===== config.mk =====
export PLATFORM = ihp-sg13g2
export DESIGN_NAME = multiplier_datapath_taint_track_word
export DESIGN_NICKNAME = d
export VERILOG_FILES = /design/src/rtl/multiplier_datapath_taint_track_word.sv
export SDC_FILE = /design/constraint.sdc
export NUM_CORES = 1
export LEC_CHECK = 0
export BUFFER_PORTS_ARGS = -buffer_cell sg13g2_buf_2
export CAP_MARGIN = 30
export CORE_AREA = 20 20 83 86
export DETAILED_ROUTE_END_ITERATION = 8
export DIE_AREA = 0 0 103 106
export PLACE_DENSITY_LB_ADDON = 0.25
export REMOVE_ABC_BUFFERS = 1
export SYNTH_ARGS = -nofsm -noshare
export SYNTH_HDL_FRONTEND = slang
export SYNTH_SLANG_ARGS = --single-unit

===== constraint.sdc =====
create_clock -name clk -period 0.8 [get_ports clk]
set_input_delay 0.16 -clock clk [delete_from_list [all_inputs] [get_ports clk]]
set_output_delay 0.16 -clock clk [all_outputs]
set_load 0.01 [all_outputs]

===== src/rtl/multiplier_datapath_taint_track_word.sv =====
// Shift-add multiplier datapath (multiplicand, multiplier and running-sum registers) with optional
// word-level taint tracking, enabled by defining the macro TAINT_TRACK_EN.
module multiplier_datapath_taint_track_word #(
   parameter int WIDTH = 4
) (
   input  logic                 clk,
   input  logic                 rst,
   input  logic [WIDTH-1:0]     multiplicand,
   input  logic                 multiplicand_t,
   input  logic [WIDTH-1:0]     multiplier,
   input  logic                 multiplier_t,
   input  logic                 mdld,
   input  logic                 mdld_t,
   input  logic                 mrld,
   input  logic                 mrld_t,
   input  logic                 rsclear,
   input  logic                 rsclear_t,
   input  logic                 rsload,
   input  logic                 rsload_t,
   input  logic                 rsshr,
   input  logic                 rsshr_t,
   output logic [WIDTH-1:0]     multiplierReg,
   output logic                 multiplierReg_t,
   output logic [2*WIDTH-1:0]   product,
   output logic                 product_t
);

   logic [WIDTH-1:0] md_reg;
   logic [WIDTH-1:0] mr_reg;
   logic [2*WIDTH:0] rs;

   // Upper running-sum half plus multiplicand; WIDTH+1 bits so the carry lands in rs[2*WIDTH].
   function automatic logic [WIDTH:0] add_upper(input logic [WIDTH:0] upper,
                                                input logic [WIDTH-1:0] md);
      return upper + {1'b0, md};
   endfunction

   always_ff @(posedge clk or posedge rst) begin
      if (rst) begin
         md_reg <= '0;
         mr_reg <= '0;
         rs     <= '0;
      end else begin
         if (mdld) md_reg <= multiplicand;
         if (mrld) mr_reg <= multiplier;
         if (rsclear)
            rs <= '0;
         else if (rsload)
            rs[2*WIDTH:WIDTH] <= add_upper(rs[2*WIDTH:WIDTH], md_reg);
         else if (rsshr)
            rs <= {1'b0, rs[2*WIDTH:1]};
      end
   end

   assign multiplierReg = mr_reg;
   assign product       = rs[2*WIDTH-1:0];

`ifdef TAINT_TRACK_EN
   logic md_t;
   logic mr_t;
   logic rs_t;
   logic rs_base_t;

   // A tainted enable taints its destination whether or not it fires (implicit flow).
   always_comb begin
      rs_base_t = rs_t;
      if (rsclear)
         rs_base_t = 1'b0;
      else if (rsload)
         rs_base_t = rs_t | md_t;
   end

   always_ff @(posedge clk or posedge rst) begin
      if (rst) begin
         md_t <= 1'b0;
         mr_t <= 1'b0;
         rs_t <= 1'b0;
      end else begin
         md_t <= (mdld ? multiplicand_t : md_t) | mdld_t;
         mr_t <= (mrld ? multiplier_t : mr_t) | mrld_t;
         rs_t <= rs_base_t | rsclear_t | rsload_t | rsshr_t;
      end
   end

   assign multiplierReg_t = mr_t;
   assign product_t       = rs_t;
`else
   logic unused_taint_inputs;
   assign unused_taint_inputs = ^{multiplicand_t, multiplier_t, mdld_t, mrld_t,
                                  rsclear_t, rsload_t, rsshr_t};
   assign multiplierReg_t = 1'b0;
   assign product_t       = 1'b0;
`endif

endmodule


==> results.py <==
metrics = {
    "worst_hold_path": {
        "whs_path_depth": 2,
        "min_path_type": "in2reg",
    },
    "sta": {
        "relSlewSlack_pct": 91.81,
        "max_freq_mhz": 1149,
        "min_period_ns": 0.8705,
        "setup_viol": 3,
        "setup_ws_ns": -0.07051,
        "final_hold_viol_count": 0,
        "fin_skew_ns": 0.006023,
        "fin_crit_sh_pct": 108.8,
        "worstMarginPinSlew_ns": 0.2054,
        "rsz0062_at_grt": "true",
        "drv_slew": 0,
        "drv_fanout": 0,
        "tns_ns": -0.1963,
    },
    "logic_synthesis": {
        "avgSynthCellArea_um2": 16.16,
        "synth_warnings": 1,
        "synth_cells": 107,
        "ys_seq_elements": 17,
        "synth_cell_types": 26,
        "synth-seq-area-share_pct": 48.16,
        "syn_area_um2": 1729,
    },
    "cells_and_area": {
        "largest_register_ffs": 9,
        "syn2layout_area_growth_pct": 21.51,
        "final_common_cell": "buf_2",
        "fillers": 211,
        "nets": 167,
        "drive_gt1_share_pct": 30.14,
        "fin_area_um2": 2101,
        "diodes": 0,
        "final_cell_mix": "33 x buf_2, 14 x nand2_1, 13 x dfrbpq_1",
    },
    "critical_path": {
        "cp_num_buf_inv": 0,
        "required_ns": 0.86,
        "setup.worst_path.end_class": "register",
        "path_depth": 5,
        "crit_fanout": 5,
        "crit_chain": "a21o_2 -> nand3_1 -> nand3b_1 -> xnor2_1 -> a221oi_1",
        "cpMaxStageDelayCell": "dfrbpq_2",
        "worst-r2r-cell-count": 5,
        "critPathLaunchType": "register",
        "critPathKind": "reg2reg",
        "cp.arrival_ns": 0.93,
        "critPathMaxStageDelay_ns": 0.20,
        "crit_family": "compound AO/OA/AOI/OAI gates",
    },
    "drt": {
        "routed_via_density": 5.568,
        "drtPass1Iterations": 4,
        "finalWirelength_um": 3248,
        "drt-metal2-wl_um": 1757,
        "drt_iter0_drc": 72,
        "dr_wl_metal3_um": 1424,
        "wl_metal4_um": 65,
        "drc": 0,
        "dr_total_vias": 813,
        "post_drt_wl_per_cell_um": 22.25,
        "ant_nets": 0,
    },
    "floorplan": {
        "start_util_pct": 45.82,
        "die_w_um": 103,
        "rows": 16,
        "nWellTaps": 0,
        "core_area_um2": 3774,
        "die_height_um": 106,
        "io_pins": 36,
        "fp.dieArea_um2": 10920,
    },
    "power": {
        "vdd_drop_max_mv": 9.013,
        "p_per_area_nw_per_um2": 912.1,
        "power_w": 0.001916,
        "p_leak_nw": 117.0,
    },
    "clock_tree": {
        "post-cts-setup-buffer-count": 0,
        "clock_path_buffers": 2,
        "clk_latency_ns": 0.19,
        "holdBufCountCts": 0,
        "cts_tree": "built",
        "path_clk_slew_ns": 0.06,
        "cts_sinks": 17,
        "cts_buffers": 5,
        "cts-root-buf": "buf_2",
        "htreeDepth": 2,
    },
    "global_route": {
        "grt_max_degree": 9,
        "grt_usage_pct": 4.711,
        "grt_pass1_vias": 844,
        "antenna_found_initial": 0,
        "overflow": 0,
        "grt_pass1_wl_um": 5414,
    },
    "placement": {
        "placed_area_um2": 2025,
        "numPortBuffers": 26,
        "gp_congestion": 0.5128,
        "hpwl_um": 2601,
        "dp_slack_ns": -0.06999,
    },
    "job": {
        "drv_cap": 0,
    },
    "status": {
        "violations": "negative setup slack",
        "status": "finished with violations",
    },
}
-- final timing paths --
kind	endpoint	slack, ns	startpoint
setup / recovery	rs[7]	-0.07	md_reg[0]
hold / removal	rs[1]	0.12	rsclear
setup reg to reg	rs[7]	-0.07	md_reg[0]
hold reg to reg	rs[0]	0.30	rs[0]
max in group asynchronous	multiplierReg[1]	0.33	rst
min in group asynchronous	rs[4]	0.32	rst
-- cell type report --
class                           count  area [um2]  share of cell area (%)
Inverter                            5       27.22                   1.295
Multi-Input combinational cell     72       778.4                   37.05
Timing Repair Buffer               42       379.2                   18.05
Tie cell                            2       14.52                  0.6908
Clock buffer                        5       45.36                   2.159
Clock inverter                      3       16.33                  0.7772
Sequential cell                    17       840.1                   39.98
-- where the power goes --
part           switching, W  internal [W]
Combinational      0.000154      0.000171
Clock              0.000199      0.000135
Sequential        0.0000363       0.00122
Total              0.000389       0.00153
-- Yosys cell counts --
cell type  instances  area share [%]
o21ai_1            2             1.0
tielo              1            0.42
a22oi_1            1            0.63
nor2b_1            1            0.52
xnor2_1            2             1.7
or2_2              1            0.63
inv_1              5             1.6
a21o_2             1            0.84
nand3b_1           1            0.73
and3_2             1            0.73
buf_2              1            0.52
nand3_1            8             4.2
xor2_1             4             3.4
a221oi_1           1            0.84
or4_1              1            0.84
nand2_1           14             5.9
nor2_1             8             3.4
and2_1             1            0.52
mux2_2             1             1.2
mux2_1             9             9.4
a21o_1             2             1.5
buf_1             11             4.6
a21oi_1            7             3.7
dfrbpq_1          17              48
nand2b_1           1            0.52
nor3_1             5             2.6
-- stage by stage --
| step | util [%] | hold slack [ns] | instances |
|---|---|---|---|
| after floorplan | - | 0.2127 | 96 |
| after global placement | 53.65 | 0.2860 | 138 |
| after detailed placement | 53.65 | 0.2864 | 138 |
| after CTS | 55.53 | 0.1145 | 146 |
| after global routing | 55.67 | 0.09948 | 146 |
| final | 55.67 | 0.1234 | 146 |
-- kinds of logic after synthesis --
kind of cell / share of synthesized area [%]
other cells: 0.4197
compound gates: 8.497
xor+xnor: 5.037
flops: 48.16
mux: 10.60
buf+inv: 6.716
simple gates: 20.57
-- routing by layer --
layer | vias up | global-route usage, % | part of all wire (%)
Metal4 | 0 | 0 | 2.0
Metal3 | 16 | 6.781 | 44
Metal5 | - | 0 | 0
Metal2 | 355 | 13.01 | 54
Metal1 | 442 | - | -
-- what timing repair did --
action | in CTS | in global routing
gates resized for setup | 3 | 3
pin swaps | 5 | 0
endpoints found under the setup margin | 5 | 8
No activity file was read; power rests on OpenSTA's default activity.
